--- src/rtl/spi_pkg.sv ---
// Shared types and constants for the ISM330DHCX SPI command serializer.
// Holds the FSM state encoding, command bit positions and the read-length clamp helper.
package spi_pkg;

  typedef enum logic [2:0] {
    IDLE  = 3'd0,
    SETUP = 3'd1,
    SHIFT = 3'd2,
    HOLD  = 3'd3,
    GAP   = 3'd4
  } spi_state_e;

  localparam logic        SPI_RD_BIT = 1'b1;
  localparam int unsigned HDR_BITS   = 16;

  localparam logic [6:0] WHO_AM_I = 7'h0F;
  localparam logic [6:0] CTRL1_XL = 7'h10;
  localparam logic [6:0] OUTX_L_G = 7'h22;

  function automatic logic [2:0] clamp_rd_bytes(input logic [2:0] n, input logic [2:0] max_n);
    return (n > max_n) ? max_n : n;
  endfunction

endpackage

--- src/rtl/spi_clk_gen.sv ---
// Half-period timer for SCK: while enabled, emits alternating rise/fall strobes
// every CLK_DIV clocks, starting from the low half.
module spi_clk_gen #(
  parameter int unsigned CLK_DIV = 4
) (
  input  logic clk,
  input  logic rst_n,
  input  logic en,
  output logic sck_rise,
  output logic sck_fall
);

  localparam int HP_W = (CLK_DIV < 2) ? 1 : $clog2(CLK_DIV + 1);

  logic [HP_W-1:0] hp_cnt_r;
  logic            phase_r;
  logic            half_end_s;

  assign half_end_s = en && (hp_cnt_r == HP_W'(CLK_DIV - 32'd1));
  assign sck_rise   = half_end_s && !phase_r;
  assign sck_fall   = half_end_s && phase_r;

  // half-period counter and current SCK phase (0 = low half)
  always_ff @(posedge clk or negedge rst_n) begin
    if (!rst_n) begin
      hp_cnt_r <= '0;
      phase_r  <= 1'b0;
    end else if (!en) begin
      hp_cnt_r <= '0;
      phase_r  <= 1'b0;
    end else if (half_end_s) begin
      hp_cnt_r <= '0;
      phase_r  <= !phase_r;
    end else begin
      hp_cnt_r <= hp_cnt_r + HP_W'(1);
    end
  end

endmodule

--- src/rtl/spi_cmd_serializer.sv ---
// SPI mode-3 transmit serializer: frames a 16-bit command plus optional read dummy bytes
// onto rp2350_cs/sck/mosi with programmable CS setup, hold and inter-frame gap.
module spi_cmd_serializer
  import spi_pkg::*;
#(
  parameter int unsigned CLK_DIV      = 4,
  parameter int unsigned CS_SETUP     = 2,
  parameter int unsigned CS_HOLD      = 2,
  parameter int unsigned CS_GAP       = 4,
  parameter int unsigned MAX_RD_BYTES = 6
) (
  input  logic        clk,
  input  logic        rst_n,
  input  logic [15:0] cmd_word,
  input  logic [2:0]  cmd_rd_bytes,
  input  logic        cmd_valid,
  output logic        cmd_ready,
  output logic        xfer_done,
  output logic        busy,
  output logic        rp2350_cs,
  output logic        rp2350_sck,
  output logic        rp2350_mosi
);

  localparam int BIT_W = $clog2(16 + 8 * MAX_RD_BYTES + 1);
  localparam int unsigned WAIT_MAX = (CS_SETUP > CS_HOLD) ?
      ((CS_SETUP > CS_GAP) ? CS_SETUP : CS_GAP) : ((CS_HOLD > CS_GAP) ? CS_HOLD : CS_GAP);
  localparam int WAIT_W = (WAIT_MAX < 2) ? 1 : $clog2(WAIT_MAX + 1);

  spi_state_e        state_r, next_state_s;
  logic [15:0]       sreg_r;
  logic [BIT_W-1:0]  total_bits_r, bit_idx_r, total_nx_s;
  logic [WAIT_W-1:0] wait_cnt_r;
  logic [2:0]        rd_len_s;
  logic              accept_s, wait_done_s, last_bit_s, shift_load_s;
  logic              sck_rise_s, sck_fall_s;
  logic              cs_r, sck_r, mosi_r, busy_r, done_r, ready_r;
  logic              cs_nx_s, sck_nx_s, mosi_nx_s, busy_nx_s, done_nx_s, ready_nx_s;

  spi_clk_gen #(.CLK_DIV(CLK_DIV)) u_clk_gen (
    .clk      (clk),
    .rst_n    (rst_n),
    .en       (state_r == SHIFT),
    .sck_rise (sck_rise_s),
    .sck_fall (sck_fall_s)
  );

  assign accept_s     = (state_r == IDLE) && cmd_valid;
  assign rd_len_s     = clamp_rd_bytes(cmd_rd_bytes, 3'(MAX_RD_BYTES));
  assign total_nx_s   = (cmd_word[15] == SPI_RD_BIT) ?
                        BIT_W'(HDR_BITS) + BIT_W'({rd_len_s, 3'b000}) : BIT_W'(HDR_BITS);
  assign last_bit_s   = (bit_idx_r == total_bits_r - BIT_W'(1));
  assign shift_load_s = ((state_r == SETUP) && wait_done_s) ||
                        ((state_r == SHIFT) && sck_fall_s && !last_bit_s);

  // end-of-interval decode for the timed CS phases
  always_comb begin
    case (state_r)
      SETUP:   wait_done_s = (wait_cnt_r == WAIT_W'(CS_SETUP - 32'd1));
      HOLD:    wait_done_s = (wait_cnt_r == WAIT_W'(CS_HOLD - 32'd1));
      GAP:     wait_done_s = (wait_cnt_r == WAIT_W'(CS_GAP - 32'd1));
      default: wait_done_s = 1'b0;
    endcase
  end

  // FSM state register
  always_ff @(posedge clk or negedge rst_n) begin
    if (!rst_n) state_r <= IDLE;
    else        state_r <= next_state_s;
  end

  // FSM next-state logic
  always_comb begin
    next_state_s = state_r;
    case (state_r)
      IDLE:    next_state_s = accept_s ? SETUP : IDLE;
      SETUP:   next_state_s = wait_done_s ? SHIFT : SETUP;
      SHIFT:   next_state_s = (sck_fall_s && last_bit_s) ? HOLD : SHIFT;
      HOLD:    next_state_s = wait_done_s ? GAP : HOLD;
      GAP:     next_state_s = wait_done_s ? IDLE : GAP;
      default: next_state_s = IDLE;
    endcase
  end

  // FSM outputs, computed one cycle ahead so every pin comes straight off a flop
  always_comb begin
    case (next_state_s)
      SETUP, SHIFT, HOLD: cs_nx_s = 1'b0;
      default:            cs_nx_s = 1'b1;
    endcase
    if (next_state_s != SHIFT) begin
      sck_nx_s  = 1'b1;
      mosi_nx_s = 1'b0;
    end else if ((state_r != SHIFT) || sck_fall_s) begin
      sck_nx_s  = 1'b0;
      mosi_nx_s = sreg_r[15];
    end else if (sck_rise_s) begin
      sck_nx_s  = 1'b1;
      mosi_nx_s = mosi_r;
    end else begin
      sck_nx_s  = sck_r;
      mosi_nx_s = mosi_r;
    end
    done_nx_s  = (state_r == HOLD) && (next_state_s == GAP);
    busy_nx_s  = (next_state_s != IDLE);
    ready_nx_s = (next_state_s == IDLE);
  end

  // pin and handshake output registers
  always_ff @(posedge clk or negedge rst_n) begin
    if (!rst_n) begin
      cs_r    <= 1'b1;
      sck_r   <= 1'b1;
      mosi_r  <= 1'b0;
      busy_r  <= 1'b0;
      done_r  <= 1'b0;
      ready_r <= 1'b1;
    end else begin
      cs_r    <= cs_nx_s;
      sck_r   <= sck_nx_s;
      mosi_r  <= mosi_nx_s;
      busy_r  <= busy_nx_s;
      done_r  <= done_nx_s;
      ready_r <= ready_nx_s;
    end
  end

  // command latch, shift register (zero-filled past the header) and bit index
  always_ff @(posedge clk or negedge rst_n) begin
    if (!rst_n) begin
      sreg_r       <= 16'h0000;
      total_bits_r <= '0;
      bit_idx_r    <= '0;
    end else if (accept_s) begin
      sreg_r       <= cmd_word;
      total_bits_r <= total_nx_s;
      bit_idx_r    <= '0;
    end else if (shift_load_s) begin
      sreg_r    <= {sreg_r[14:0], 1'b0};
      bit_idx_r <= (state_r == SHIFT) ? bit_idx_r + BIT_W'(1) : bit_idx_r;
    end
  end

  // interval counter for SETUP/HOLD/GAP, cleared on every state change
  always_ff @(posedge clk or negedge rst_n) begin
    if (!rst_n) begin
      wait_cnt_r <= '0;
    end else if ((state_r != next_state_s) ||
                 !((state_r == SETUP) || (state_r == HOLD) || (state_r == GAP))) begin
      wait_cnt_r <= '0;
    end else begin
      wait_cnt_r <= wait_cnt_r + WAIT_W'(1);
    end
  end

  assign rp2350_cs   = cs_r;
  assign rp2350_sck  = sck_r;
  assign rp2350_mosi = mosi_r;
  assign busy        = busy_r;
  assign xfer_done   = done_r;
  assign cmd_ready   = ready_r;

endmodule
--- config.mk ---
export PLATFORM = asap7
export DESIGN_NAME = spi_cmd_serializer
export DESIGN_NICKNAME = d
export VERILOG_FILES = /design/src/rtl/spi_pkg.sv /design/src/rtl/spi_clk_gen.sv /design/src/rtl/spi_cmd_serializer.sv
export SDC_FILE = /design/constraint.sdc
export NUM_CORES = 1
export LEC_CHECK = 0
export BUFFER_PORTS_ARGS = -buffer_cell BUFx4_ASAP7_75t_R
export CAP_MARGIN = 20
export CORE_MARGIN = 1.5
export CORE_UTILIZATION = 61
export CORNER = WC
export DETAILED_ROUTE_END_ITERATION = 8
export PLACE_DENSITY_LB_ADDON = 0.3
export SYNTH_ARGS = -nofsm -noshare
export SYNTH_HDL_FRONTEND = slang
export SYNTH_SLANG_ARGS = --single-unit
--- constraint.sdc ---
# times in ps, capacitances in fF
create_clock -name clk -period 1340 [get_ports clk]
set_clock_uncertainty 20 [all_clocks]
set_input_delay 67 -clock clk [delete_from_list [all_inputs] [get_ports clk]]
set_output_delay 67 -clock clk [all_outputs]
set_load 0.5 [all_outputs]
--- asap7_excerpts/config.mk ---
# Excerpt of asap7/config.mk
# The design's config.mk overrides what is set with ?=.
export DONT_USE_CELLS          = *x1p*_ASAP7* *xp*_ASAP7*
export DONT_USE_CELLS          += SDF* ICG*
export IO_PLACER_H             ?= M4
export IO_PLACER_V             ?= M5
export MIN_ROUTING_LAYER       ?= M2
export MIN_CLK_ROUTING_LAYER   ?= M4
export MAX_ROUTING_LAYER       ?= M7
--- asap7_excerpts/tech.lef ---
# Excerpt of asap7/lef/asap7_tech_1x_201209.lef
LAYER M2
  TYPE ROUTING ;
  DIRECTION HORIZONTAL ;
  WIDTH 0.018 ;
  PITCH 0.045 0.036 ;
END M2
LAYER M3
  TYPE ROUTING ;
  DIRECTION VERTICAL ;
  PITCH 0.036 ;
  WIDTH 0.018 ;
END M3
LAYER M4
  TYPE ROUTING ;
  DIRECTION HORIZONTAL ;
  PITCH 0.048 ;
  WIDTH 0.024 ;
END M4
LAYER M5
  TYPE ROUTING ;
  DIRECTION VERTICAL ;
  PITCH 0.048 ;
  WIDTH 0.024 ;
END M5
LAYER M6
  TYPE ROUTING ;
  DIRECTION HORIZONTAL ;
  PITCH 0.064 ;
  WIDTH 0.032 ;
END M6
LAYER M7
  TYPE ROUTING ;
  DIRECTION VERTICAL ;
  PITCH 0.064 ;
  WIDTH 0.032 ;
  TYPE ROUTING ;
  DIRECTION VERTICAL ;
END M7
# Excerpt of asap7/lef/asap7sc7p5t_28_R_1x_220121a.lef
SITE asap7sc7p5t
  CLASS CORE ;
  SIZE 0.054 BY 0.270 ;
END asap7sc7p5t
--- asap7_excerpts/setRC.tcl ---
# Excerpt of asap7/setRC.tcl
# Resistance in kohm and capacitance in fF, per um of wire. Final timing uses extracted values instead.
set_layer_rc -layer M2 -resistance 4.62311E-02 -capacitance 1.84542E-01
set_layer_rc -layer M3 -resistance 3.63251E-02 -capacitance 1.53955E-01
set_layer_rc -layer M4 -resistance 2.03083E-02 -capacitance 1.89434E-01
set_layer_rc -layer M5 -resistance 1.93005E-02 -capacitance 1.71593E-01
set_layer_rc -layer M6 -resistance 1.18619E-02 -capacitance 1.76146E-01
set_layer_rc -layer M7 -resistance 1.25311E-02 -capacitance 1.47030E-01
set_wire_rc -signal -resistance 3.23151E-02 -capacitance 1.73323E-01
set_wire_rc -clock -resistance 5.13971E-02 -capacitance 1.44549E-01
--- asap7_excerpts/cells.lib ---
/* Parts of the Liberty data used for synthesis and timing (excerpt, values as in the source).
   Cells: for some kinds of gate, the type with the most instances after synthesis (run 1). It also
   covers part of the worst setup path after layout (run 1). Delay tables are given for some arcs of
   that path. Of an arc's conditions, only those that set its delay on the path are kept. All files
   have the units and conditions of the first. Everything else is left out. */
/* asap7/lib/NLDM/asap7sc7p5t_AO_RVT_SS_nldm_211120.lib.gz */
library (asap7sc7p5t_AO_RVT_SS_nldm_211120) {
  delay_model : table_lookup;
  capacitive_load_unit (1,ff);
  leakage_power_unit : "1pW";
  time_unit : "1ps";
  voltage_unit : "1V";
  nom_temperature : 100;
  nom_voltage : 0.63;
  operating_conditions (PVT_0P63V_100C) {
    process : 1;
    temperature : 100;
    voltage : 0.63;
  }
  lu_table_template (delay_template_7x7_x1) {
    variable_1 : input_net_transition;
    variable_2 : total_output_net_capacitance;
  }
  cell (AOI21x1_ASAP7_75t_R) {
    area : 0.11664;
    pin (Y) {
      direction : output;
      function : "(!A1 * !B) + (!A2 * !B)";
      max_capacitance : 23.04;
      timing () {
        related_pin : "B";
        timing_sense : negative_unate;
        timing_type : combinational;
        when : "(A1 * !A2)";
        cell_rise (delay_template_7x7_x1) {
          index_1 ("5, 10, 20, 40, 80, 160, 320");
          index_2 ("0.36, 0.72, 1.44, 2.88, 5.76, 11.52, 23.04");
          values ( \
            "12.7283, 15.146, 19.8562, 29.1023, 47.4111, 83.8864, 156.739", \
            "14.0341, 16.4854, 21.2389, 30.6509, 48.9096, 85.3163, 158.189", \
            "17.0664, 19.4792, 24.1901, 33.5064, 51.896, 88.2735, 161.183", \
            "21.4104, 24.5949, 30.3571, 39.7861, 58.305, 94.8436, 167.674", \
            "26.7855, 31.1011, 38.696, 51.1951, 71.2068, 107.711, 180.429", \
            "33.5176, 39.1619, 48.9716, 65.8487, 92.5095, 132.828, 206.324", \
            "41.4762, 48.7961, 61.6573, 83.9761, 119.51, 174.22, 258.916" \
          );
        }
      }
    }
    pin (A1) {
      direction : input;
      capacitance : 1.02945;
    }
    pin (A2) {
      direction : input;
      capacitance : 0.885352;
    }
    pin (B) {
      direction : input;
      capacitance : 1.06635;
    }
  }
}
/* asap7/lib/NLDM/asap7sc7p5t_INVBUF_RVT_SS_nldm_220122.lib.gz */
library (asap7sc7p5t_INVBUF_RVT_SS_nldm_211120) {
  cell (INVx1_ASAP7_75t_R) {
    area : 0.04374;
    leakage_power () {
      value : 707.158;
    }
    pin (Y) {
      direction : output;
      function : "!A";
      max_capacitance : 46.08;
    }
    pin (A) {
      direction : input;
      capacitance : 0.578766;
    }
  }
}
/* asap7/lib/NLDM/asap7sc7p5t_SEQ_RVT_SS_nldm_220123.lib */
library (asap7sc7p5t_SEQ_RVT_SS_nldm_220123) {
  cell (DFFASRHQNx1_ASAP7_75t_R) {
    area : 0.37908;
    leakage_power () {
      value : 4004.39;
    }
    pin (QN) {
      direction : output;
      function : "IQN";
      max_capacitance : 46.08;
    }
    pin (CLK) {
      direction : input;
      capacitance : 0.433982;
    }
    pin (D) {
      direction : input;
      capacitance : 0.527811;
    }
    pin (RESETN) {
      direction : input;
      capacitance : 0.704025;
    }
    pin (SETN) {
      direction : input;
      capacitance : 1.02641;
    }
    ff (IQN,IQNN) {
      clear : "!SETN";
      clocked_on : "CLK";
      next_state : "!D";
      preset : "!RESETN";
    }
  }
}
/* asap7/lib/NLDM/asap7sc7p5t_SIMPLE_RVT_SS_nldm_211120.lib.gz */
library (asap7sc7p5t_SIMPLE_RVT_SS_nldm_211120) {
  lu_table_template (delay_template_7x7_x1) {
    variable_1 : input_net_transition;
    variable_2 : total_output_net_capacitance;
  }
  cell (AND2x2_ASAP7_75t_R) {
    area : 0.08748;
    leakage_power () {
      value : 2258.46;
    }
    pin (Y) {
      direction : output;
      function : "(A * B)";
      max_capacitance : 92.16;
    }
    pin (A) {
      direction : input;
      capacitance : 0.447496;
    }
    pin (B) {
      direction : input;
      capacitance : 0.490388;
    }
  }
  cell (AND3x1_ASAP7_75t_R) {
    area : 0.08748;
    pin (Y) {
      direction : output;
      function : "(A * B * C)";
      max_capacitance : 46.08;
      timing () {
        related_pin : "C";
        timing_sense : positive_unate;
        timing_type : combinational;
        cell_rise (delay_template_7x7_x1) {
          index_1 ("5, 10, 20, 40, 80, 160, 320");
          index_2 ("0.72, 1.44, 2.88, 5.76, 11.52, 23.04, 46.08");
          values ( \
            "34.1671, 40.0659, 50.325, 69.287, 106.292, 179.949, 327.05", \
            "35.3801, 41.2775, 51.5243, 70.4893, 107.495, 181.143, 328.236", \
            "37.4584, 43.3285, 53.571, 72.5493, 109.565, 183.218, 330.315", \
            "41.2338, 47.1267, 57.3482, 76.3289, 113.352, 187.009, 334.128", \
            "47.3412, 53.3992, 63.8947, 83.0765, 120.132, 193.68, 340.797", \
            "56.6691, 63.0106, 73.7099, 93.0475, 130.483, 204.179, 351.303", \
            "70.0145, 76.8904, 88.2058, 107.824, 145.312, 219.354, 366.719" \
          );
        }
      }
    }
    pin (A) {
      direction : input;
      capacitance : 0.548668;
    }
    pin (B) {
      direction : input;
      capacitance : 0.511133;
    }
    pin (C) {
      direction : input;
      capacitance : 0.510343;
    }
  }
  cell (OR3x1_ASAP7_75t_R) {
    area : 0.08748;
    leakage_power () {
      value : 1201.74;
    }
    pin (Y) {
      direction : output;
      function : "(A) + (B) + (C)";
      max_capacitance : 46.08;
      timing () {
        related_pin : "B";
        timing_sense : positive_unate;
        timing_type : combinational;
        cell_fall (delay_template_7x7_x1) {
          index_1 ("5, 10, 20, 40, 80, 160, 320");
          index_2 ("0.72, 1.44, 2.88, 5.76, 11.52, 23.04, 46.08");
          values ( \
            "42.4077, 47.9222, 56.9502, 72.4398, 101.04, 156.972, 268.35", \
            "43.5176, 49.032, 58.0555, 73.559, 102.169, 158.074, 269.471", \
            "45.6194, 51.1394, 60.1678, 75.676, 104.29, 160.214, 271.598", \
            "49.9718, 55.5064, 64.4964, 80.0209, 108.62, 164.55, 275.939", \
            "57.4705, 63.2275, 72.5394, 88.192, 116.881, 172.776, 284.184", \
            "68.266, 74.3146, 83.9435, 100.062, 129.31, 185.488, 296.961", \
            "84.5039, 91.0734, 101.278, 117.925, 147.395, 203.894, 316.015" \
          );
        }
      }
    }
    pin (A) {
      direction : input;
      capacitance : 0.549179;
    }
    pin (B) {
      direction : input;
      capacitance : 0.510903;
    }
    pin (C) {
      direction : input;
      capacitance : 0.511424;
    }
  }
}
; Use of the excerpt's cells after synthesis (run 1)
[synth_cells_by_type]
columns = cell_type, n, total_area_um2
row1 = DFFASRHQNx1, 43, 16.300
row2 = INVx1, 39, 1.706
row3 = AND2x2, 25, 2.187
row4 = OR3x1, 22, 1.925
row5 = AND3x1, 8, 0.700
row6 = AOI21x1, 5, 0.583
row7 = other types (25), 118, 13.924
row8 = all cells, 260, 37.325

; Slew, load and delay along the final worst setup path (run 1)
; With extracted wires. A load is pins plus wire; the timer also models wire resistance, so a delay can differ from the table's value at that load.
[layout_launch]
path_kind = register -> register
launch_clock_arrival_ps = 82.6
[layout_path_arcs]
columns = cell_type, arc, edge_in_out, wire_delay_in_ps, in_slew_ps, load_fF, arc_delay_ps, out_arrival_ps
row1 = DFFASRHQNx1, CLK -> QN, rise -> fall, 0.0, 60.9, 3.85, 128.9, 211.6
row2 = OR3x1, B -> Y, fall -> fall, 0.2, 71.1, 2.22, 66.5, 278.2
row3 = OR4x1, D -> Y, fall -> fall, 0.1, 35.5, 6.53, 99.0, 377.4
row4 = AOI21x1, B -> Y, fall -> rise, 0.5, 82.4, 12.11, 110.6, 488.5
row5 = AND3x1, C -> Y, rise -> rise, 3.5, 191.0, 1.80, 68.4, 560.4
row6 = OA21x2, A2 -> Y, rise -> rise, 0.1, 38.4, 0.58, 36.8, 597.3
[layout_path_end]
arrival_time_ps = 597.3
t_required_ps = 1378.1
setup_slack_ps = 780.8

==> metrics.yaml, run 1 <==
run_status:
  status: "complete, no violations"
timing:
  grt_setup_unrepaired: "false"
  worstMarginPinSlew_ps: 220.3
  max_slew_margin_pct: 31.17
  maxSlewViolCount: 0
  max_freq_mhz: 1788
  timing.final.crit_share_pct: 41.73
  setup_violations: 0
  hold_violations: 0
  fin_setup_tns_ps: 0
  period_needed_ps: 559.2
placement:
  dpl_cell_area_sq_um: 41.66
  portBuffers: 27
  place.gp.congestion: 0.5753
  dp_hpwl_microns: 440.9
pwr:
  powerDensity_nw_per_um2: 907.4
  leakage_uw: 0.5162
  peakVddDrop_mv: 0.3087
grt:
  first_global_vias: 2164
  grt_first_pass_wirelength_microns: 966
  track_usage_pct: 6.452
  grt_start_max_net_pins: 44
  gr-total-overflow: 0
logic_synthesis:
  ys_warn_count: 1
  synth_simple_gate_area_share_pct: 20.12
  synth_top_area_share_pct: 43.67
  synth_xor_area_share_pct: 3.047
  synth_compound_area_share_pct: 23.05
  synth_cell_types: 31
  syn_area_per_cell_sq_um: 0.1436
  synth-seq-cells: 43
  yosysMostFrequentCell: "DFFASRHQNx1"
  syn-cell-area_sq_um: 37.33
  synth_top_cells_by_area: "DFFASRHQNx1 (44%), AO31x2 (8.1%), AND2x2 (5.9%)"
  seq_area_frac_synth_pct: 43.67
  synth_top_cell_by_area: "DFFASRHQNx1"
  synth_fa_ha_area_share_pct: 0
  synth_commonest_cells: "DFFASRHQNx1 (43), INVx1 (39), AND2x2 (25), OR3x1 (22), AO21x1 (17)"
  async_flop_share_pct: 100.0
  synth_comb_area_leader: "compound AO/OA/AOI/OAI gates"
  syn_inst: 260
  synth-main-ff-cell: "DFFASRHQNx1"
cells_and_area:
  nets: 340
  num_antenna_cells: 0
  drive_gt1_share_pct: 34.17
  area_delta_synth_final_pct: 14.18
  final_cell_area_sq_um: 42.62
  post-route-util_pct: 72.50
critical_path:
  endpoint_kind: "register"
  r2r_cells: 5
  timing.rr.end: "bit_idx_r[4]"
  cp_max_fo: 18
  worstPathCellList: "OR3x1 > OR4x1 > AOI21x1 > AND3x1 > OA21x2"
  cp-start-kind: "register"
  regToRegStartpoint: "u_clk_gen.hp_cnt_r[0]"
  cp.arrival_ps: 597
  ff2ff_setup_slack_ps: 781
  worstPathRequired_ps: 1378
  criticalPathCategory: "reg -> reg"
  max_stage_delay_ps: 129
  slowest_stage: "DFFASRHQNx1"
drt:
  wl_m3_microns: 288
  finalWirelength_microns: 595
  wirelength_m2_microns: 220
  first_iter_violations: 91
  final_antenna_net_count: 0
  drtPass1Iterations: 3
  drc_errors: 0
  wl_per_cell_microns: 1.587
  wl_m4_microns: 54
  via_count: 2453
  via_per_inst: 6.541
clocking:
  clk_latency_ps: 83
  cts_max_path_buffers: 2
  cts-buffers-inserted: 5
  cts_setup_buffers: 0
  cts_hold_buffers: 2
  ctsRootBufferMaster: "BUFx2"
  clkSlewWorstSetupHoldPaths_ps: 61
  cts_resized: 0
  cts_tree: "built"
  cts.htree.levels: 2
  clock_sinks: 43
floorplanning:
  std_cell_rows: 28
  initial_utilization_pct: 63.49
  die_height_microns: 10.82
  dieArea_sq_um: 117.1
  ios: 28
  coreArea_sq_um: 58.79
  fp.dieW_microns: 10.82
flow_run:
  maxCapViolCount: 0
min_path:
  hold_class: "in -> async"
-- state kept, by name, summed over array words and instances, names as in the netlist --
register,cells
busy,1
wait_cnt_r,3
rp2350_mosi,1
xfer_done,1
u_clk_gen.hp_cnt_r,3
u_clk_gen.phase_r,1
sreg_r,16
bit_idx_r,7
rp2350_cs,1
rp2350_sck,1
cmd_ready,1
total_bits_r,4
state_r,3
-- per-stage QoR --
step	setup slack, ps	instances	power (uW)	hold slack [ps]
6_report	780.8	375	38.67	3.008
3_3_place_gp	803.3	365	22.08	84.94
3_5_place_dp	795.2	365	22.11	88.64
4_1_cts	785.0	375	38.86	5.540
5_1_grt	764.8	375	40.17	1.694
2_1_floorplan	853.0	302	20.16	4.158
-- worst max-delay path: cells and delay by family (launching register included) --
family | cells | cell delay, ps
AOI/OAI and AO/OA | 2 | 147
DFF | 1 | 129
and+or+nand+nor | 3 | 234
-- how the worst max path moves through the flow --
| stage | start | endpoint | slack, ps | cells past startpoint |
|---|---|---|---|---|
| 5_1_grt | u_clk_gen.hp_cnt_r[0] | bit_idx_r[4] | 765 | 5 |
| 6_report | u_clk_gen.hp_cnt_r[0] | bit_idx_r[4] | 781 | 5 |
| 3_3_place_gp | u_clk_gen.hp_cnt_r[0] | bit_idx_r[4] | 803 | 5 |
| 3_5_place_dp | u_clk_gen.hp_cnt_r[0] | bit_idx_r[4] | 795 | 5 |
| 2_1_floorplan | total_bits_r[3] | bit_idx_r[1] | 853 | 8 |
| 4_1_cts | u_clk_gen.hp_cnt_r[0] | bit_idx_r[4] | 785 | 5 |
-- placed cells by master (no fill, tap or decap), types with 7 or more instances in the layout --
cell type	netlist	routed
DFFASRHQNx1	43	43
TIEHIx1	1	43
INVx1	39	39
BUFx4	0	27
AND2x2	25	25
OR3x1	22	22
AO21x1	17	17
AO31x2	13	13
OA21x2	10	10
NAND2x1	9	9
OA211x2	9	9
AND3x1	8	8
BUFx2	11	8
OAI21x1	7	7
-- logic make-up (layout without fill, tap and decap cells) --
| logic type | Yosys count | count (layout) |
|---|---|---|
| other | 1 | 43 |
| xor gates and xnor gates | 7 | 7 |
| AOI/OAI and AO/OA | 66 | 66 |
| buffers and inverters | 61 | 78 |
| and+or+nand+nor | 82 | 82 |
| DFF | 43 | 43 |
-- report_power, final --
part | switching, uW | internal, uW | total [uW]
sequential | 0 | 18.2 | 18.3
clock | 9.43 | 7.67 | 17.1
combinational | 1.56 | 1.26 | 3.23
-- cell type report --
class                   count  area (sq um)
clock buffers               7        0.7436
clock inverters             1       0.07290
fillers                   295         16.17
inverters                  40         1.764
multi-input cells         155         17.25
flip-flops and latches     43         16.30
well taps                  56         1.633
tie cells                  43         1.881
repair buffers             30         2.974
-- routing by layer --
layer	global-route usage (%)	vias to the layer above	part of all wire, %
M6	0	0	0
M1	-	941	-
M7	0	-	0
M2	14.64	1336	37
M5	2.420	0	5.2
M3	12.50	151	48
M4	1.984	25	9.1
No activity file was read; power rests on OpenSTA's default activity.
==> run 2: changes to the inputs <==
--- a/config.mk
+++ b/config.mk
@@ -8,7 +8,7 @@
 export BUFFER_PORTS_ARGS = -buffer_cell BUFx4_ASAP7_75t_R
 export CAP_MARGIN = 20
 export CORE_MARGIN = 1.5
-export CORE_UTILIZATION = 61
+export CORE_UTILIZATION = 54
 export CORNER = WC
 export DETAILED_ROUTE_END_ITERATION = 8
 export PLACE_DENSITY_LB_ADDON = 0.3
==> constraint.sdc (replaced) <==
# times in ps, capacitances in fF
create_clock -name clk -period 470 [get_ports clk]
set_clock_uncertainty 20 [all_clocks]
set_input_delay 23.5 -clock clk [delete_from_list [all_inputs] [get_ports clk]]
set_output_delay 23.5 -clock clk [all_outputs]
set_load 0.5 [all_outputs]
==> run 2 against run 1 <==
  * The flow now finishes with violations (negative setup slack)
  * Combinational power increased to 4.0 times the previous value
  * Critical path depth increased by 2
  * First-iteration DRC count decreased by 15%
  * Maximum frequency increased by 18%
  * Cell count increased by 18%
  * Worst setup slack got worse by 790 ps
  * Non-clock buffer count increased by 62
  * Critical path type unchanged
  * Critical endpoint is now sreg_r[11]
  * Clock-buffer cell count unchanged
  * Highest routed layer unchanged
==> metrics.yaml, run 2 (same netlist as run 1, synthesis figures left out) <==
run_status:
  status: "finished, violations left"
  violations: "negative setup slack"
critical_path:
  slowest_stage: "DFFASRHQNx1"
  critPathTopFamily: "compound AO/OA/AOI/OAI gates"
  criticalPathCategory: "reg -> reg"
  cp_max_fo: 12
  crit_buf_inv: 1
  max_stage_delay_ps: 119
  cp.arrival_ps: 512
  endpoint_kind: "register"
  cp-start-kind: "register"
  worstPathCellList: "XNOR2x1 > XNOR2x2 > OA211x2 > AOI21x1 > BUFx6f > OR3x1 > AO31x2"
  worstPathRequired_ps: 508
cells_and_area:
  regArea_sq_um: 16.30
  num_antenna_cells: 0
  post-route-util_pct: 71.09
  multiInputGateArea_sq_um: 17.26
  drive_gt1_share_pct: 45.14
  top_register: "sreg_r"
  nets: 402
  final_common_cell: "BUFx2"
  area_delta_synth_final_pct: 27.46
  final_cell_area_sq_um: 47.57
  reg_top3: "sreg_r x16, bit_idx_r x7, total_bits_r x4"
  fill_cells: 342
  largest_reg_flops: 16
  layout_common_cells: "BUFx2 (64), DFFASRHQNx1 (43), TIEHIx1 (43)"
  final_cell_count_no_fill: 441
drt:
  drtPass1Iterations: 4
  final_antenna_net_count: 0
  first_iter_violations: 77
  finalWirelength_microns: 709
  wl_per_cell_microns: 1.608
  via_count: 2772
  drc_errors: 0
  via_per_inst: 6.286
clocking:
  clock_sinks: 43
  cts-buffers-inserted: 5
  cts.htree.levels: 2
  ctsRootBufferMaster: "BUFx2"
  cts_tree: "built"
  cts_max_path_buffers: 2
  clk_latency_ps: 82
  clkSlewWorstSetupHoldPaths_ps: 59
placement:
  post-place-cells: 390
  portBuffers: 27
  dpl_cell_area_sq_um: 43.55
  dp_hpwl_microns: 481.5
  place.gp.congestion: 0.5685
timing:
  maxSlewViolCount: 0
  period_needed_ps: 474.7
  setup_ws_ps: -4.731
  hold_violations: 0
  setup_violations: 3
  worstMarginPinSlew_ps: 112.0
  grt_setup_unrepaired: "true"
  max_slew_margin_pct: 64.99
  max_freq_mhz: 2106
  timing.final.crit_share_pct: 101.0
  hold_slack_ps: 6.875
pwr:
  netSwitchingPower_uw: 32.87
  p_comb_share_pct: 11.7
  p_clk_share_pct: 41.1
  powerDensity_nw_per_um2: 2317
  seqPwrFrac_pct: 47.3
  peakVddDrop_mv: 0.8273
  leakage_uw: 0.6174
  swShare_pct: 29.81
  p_int_uw: 76.76
floorplanning:
  die_height_microns: 11.31
  fp.dieW_microns: 11.31
  std_cell_rows: 30
  ios: 28
  coreArea_sq_um: 66.92
  dieArea_sq_um: 128.0
  initial_utilization_pct: 55.77
grt:
  gr-total-overflow: 0
  grt_start_max_net_pins: 44
  track_usage_pct: 6.802
  first_global_vias: 2537
  grt_first_pass_wirelength_microns: 1120
min_path:
  hold_class: "in -> reg"
flow_run:
  maxCapViolCount: 0
-- run 2: cell types whose count changed in the layout (fill, tap and decap cells not counted) --
cell	previous run	this run
BUFx6f	0	5
BUFx3	0	2
AO21x1	17	16
BUFx2	8	64
AO21x2	0	1
INVx4	0	1
BUFx8	1	0
INVx3	1	0
-- run 2: worst paths after layout --
kind / from / to / slack [ps] / depth (start not counted)
worst max register to register: total_bits_r[3] / sreg_r[11] / -5 / 7
max in group asynchronous: rst_n / cmd_ready / 337 / 5
worst min register to register: rp2350_sck / rp2350_sck / 89 / 2
worst min-delay path: cmd_rd_bytes[1] / total_bits_r[6] / 7 / 4
min in group asynchronous: rst_n / sreg_r[12] / 11 / 5
worst max-delay path: total_bits_r[3] / sreg_r[11] / -5 / 7
-- run 2: cell type report --
class                   instances  share of cell area (%)
repair buffers                 92                   16.58
clock inverters                 1                  0.1839
inverters                      40                   3.708
tie cells                      43                   3.953
flip-flops and latches         43                   34.26
clock buffers                   7                   1.348
well taps                      60                   3.678
multi-input cells             155                   36.29
-- run 2: metrics by stage --
step	power [uW]	worst slack, ps	setup TNS, ps
CTS	110.3	-3.335	-5.575
detailed placement	62.17	4.265	0
global route	114.3	-11.76	-77.54
finish	110.3	-4.731	-10.55
floorplan	56.53	-11.02	-74.76
global placement	62.10	13.95	0
-- run 2: worst register-to-register path: stages, from the launching register on --
cell,delay [ps]
DFFASRHQNx1,119
XNOR2x1,45
XNOR2x2,57
OA211x2,63
AOI21x1,33
BUFx6f,42
OR3x1,38
AO31x2,35
-- run 2: power by group through the flow --
stage	logic (uW)	clock network [uW]	registers [uW]
detailed placement	8.28	0	53.9
floorplan	2.64	0	53.9
finish	12.9	45.3	52.1
global placement	8.22	0	53.9
CTS	12.4	45.8	52.1
global route	13.7	48.5	52.1
-- run 2: repair_timing --
action / in CTS / in global routing
cloned: 0 / 1
hold buffers: 39 / 2
pin swaps: 0 / 2
setup buffers: 0 / 1
hold endpoints to repair: 62 / 3
setup endpoints to repair: 2 / 16
-- run 2: routing by layer --
metal | track usage [%] | wire length [microns] | up-vias | part of all wire (%)
M1 | - | - | 1064 | -
M2 | 14.57 | 252 | 1529 | 36
M3 | 14.56 | 367 | 148 | 52
M4 | 1.309 | 53 | 31 | 7.5
M5 | 2.640 | 36 | 0 | 5.1
M6 | 0 | 0 | 0 | 0
M7 | 0 | 0 | - | 0
==> run 3: changes to the inputs <==
--- a/config.mk
+++ b/config.mk
@@ -8,7 +8,7 @@
 export BUFFER_PORTS_ARGS = -buffer_cell BUFx4_ASAP7_75t_R
 export CAP_MARGIN = 20
 export CORE_MARGIN = 1.5
-export CORE_UTILIZATION = 54
+export CORE_UTILIZATION = 40
 export CORNER = WC
 export DETAILED_ROUTE_END_ITERATION = 8
 export PLACE_DENSITY_LB_ADDON = 0.3
==> run 3 against run 2 <==
  * The run now ends clean
  * Worst setup slack better by 7.5 ps
  * Combinational power down 5%
  * Total power down 8.8%
  * First-iteration DRC count unchanged
  * Register-to-register slack better by 8 ps
  * Critical path depth unchanged
  * Via count down 3.5%
  * Worst hold slack worse by 0.57 ps
  * Largest cell class unchanged
  * Cell count up 2.3%
  * Utilization down 19 points
  * Clock power down 20%
  * Global-route usage down 1.5 points
==> metrics.yaml, run 3 (same netlist as run 1, synthesis figures left out) <==
flow_run:
  maxCapViolCount: 0
timing:
  max_freq_mhz: 2140
  max_slew_margin_pct: 64.76
  maxSlewViolCount: 0
  period_needed_ps: 467.2
  timing.final.crit_share_pct: 99.41
  grt_setup_unrepaired: "true"
  hold_violations: 0
  setup_violations: 0
  worstMarginPinSlew_ps: 112.8
critical_path:
  r2r_cells: 7
  cp-start-kind: "register"
  worstPathRequired_ps: 504
  timing.rr.end: "bit_idx_r[1]"
  ff2ff_setup_slack_ps: 3
  regToRegStartpoint: "total_bits_r[3]"
  cp_max_fo: 8
  criticalPathCategory: "reg -> reg"
  endpoint_kind: "register"
  crit_end: "bit_idx_r[1]"
  cp.arrival_ps: 501
  startpoint: "total_bits_r[3]"
cells_and_area:
  layout_common_cells: "BUFx2 (64), DFFASRHQNx1 (43), TIEHIx1 (43)"
  drive_gt1_share_pct: 45.14
  reg_top3: "sreg_r x16, bit_idx_r x7, total_bits_r x4"
  nets: 403
  largest_reg_flops: 16
  final_common_cell: "BUFx2"
  final_cell_area_sq_um: 47.68
  area_delta_synth_final_pct: 27.73
  num_antenna_cells: 0
  top_register: "sreg_r"
drt:
  final_antenna_net_count: 0
  via_per_inst: 5.933
  drc_errors: 0
  via_count: 2676
  wl_m4_microns: 44
  drtPass1Iterations: 2
  wirelength_m2_microns: 259
  first_iter_violations: 77
  wl_m3_microns: 344
  finalWirelength_microns: 680
  wl_per_cell_microns: 1.508
clocking:
  ctsRootBufferMaster: "BUFx2"
  cts_tree: "built"
  cts_max_path_buffers: 2
  clk_latency_ps: 81
  cts-buffers-inserted: 5
  cts.htree.levels: 2
  clkSlewWorstSetupHoldPaths_ps: 52
  clock_sinks: 43
floorplanning:
  die_height_microns: 12.66
  coreArea_sq_um: 90.83
  ios: 28
  fp.dieW_microns: 12.66
  std_cell_rows: 35
  dieArea_sq_um: 160.3
  initial_utilization_pct: 41.09
placement:
  place.gp.congestion: 0.5092
  dp_hpwl_microns: 496.5
  portBuffers: 27
  dpl_cell_area_sq_um: 43.92
min_path:
  hold_class: "in -> reg"
pwr:
  leakage_uw: 0.6150
  power_uw: 100.6
  peakVddDrop_mv: 0.8109
  powerDensity_nw_per_um2: 2110
grt:
  grt_start_max_net_pins: 44
  first_global_vias: 2623
  gr-total-overflow: 0
  track_usage_pct: 5.317
  grt_first_pass_wirelength_microns: 1150
run_status:
  status: "complete, no violations"
-- run 3: cell types whose count changed in the layout (fill, tap and decap cells not counted) --
cell / before / now
BUFx6f: 5 / 4
BUFx10: 1 / 0
INVx3: 0 / 1
BUFx3: 2 / 4
INVx4: 1 / 0
-- run 3: final cells by class --
class | count | area (sq um)
multi-input cells | 155 | 17.26
inverters | 40 | 1.764
clock inverters | 1 | 0.07290
repair buffers | 93 | 7.917
flip-flops and latches | 43 | 16.30
tie cells | 43 | 1.881
fillers | 492 | 43.16
well taps | 70 | 2.041
clock buffers | 6 | 0.4374
-- run 3: repair_timing --
action / 4_1_cts / 5_1_grt
cloned: 1 / 0
hold buffers: 37 / 0
setup buffers: 2 / 3
setup endpoints to repair: 1 / 17
hold endpoints to repair: 61 / 0
pin swaps: 2 / 4
-- run 3: stage by stage --
step / setup slack (ps) / instances / hold WS, ps / setup TNS [ps] / utilization [%]
after floorplan: -11.02 / 302 / -39.34 / -74.76 / -
after global placement: 10.34 / 401 / 44.88 / 0 / 48.35
after detailed placement: 3.464 / 401 / 45.25 / 0 / 48.35
after CTS: 0.07538 / 448 / 3.752 / 0 / 52.23
after global routing: -7.044 / 451 / 2.063 / -25.82 / 52.49
final: 2.785 / 451 / 6.309 / 0 / 52.49
-- run 3: critical path: stages, from the launching register on --
cell         delay (ps)
DFFASRHQNx1         124
AND2x2               48
OR3x1                43
OA211x2              63
AO21x2               51
BUFx6f               36
OAI21x1              17
OA211x2              40
-- run 3: worst min path at each step --
stage,startpoint,to,cells after the start
4_1_cts,cmd_word[15],sreg_r[15],4
2_1_floorplan,rst_n,cmd_ready,0
3_5_place_dp,rst_n,sreg_r[9],1
5_1_grt,cmd_word[15],sreg_r[15],4
6_report,cmd_word[15],sreg_r[15],4
3_3_place_gp,rst_n,sreg_r[13],1
-- run 3: metal layers --
metal / vias up / share of wire, % / GRT usage (%)
M7: - / 0 / 0
M6: 0 / 0 / 0
M5: 0 / 4.4 / 1.985
M4: 28 / 6.5 / 0.9040
M3: 118 / 51 / 11.27
M2: 1465 / 38 / 11.62
M1: 1065 / - / -
-- run 3: report_power, final --
group	leakage [uW]	switching (uW)	internal [uW]
clock	0.00672	25.3	10.9
combinational	0.518	5.36	6.46
sequential	0.0901	0	52.0
total	0.615	30.6	69.4
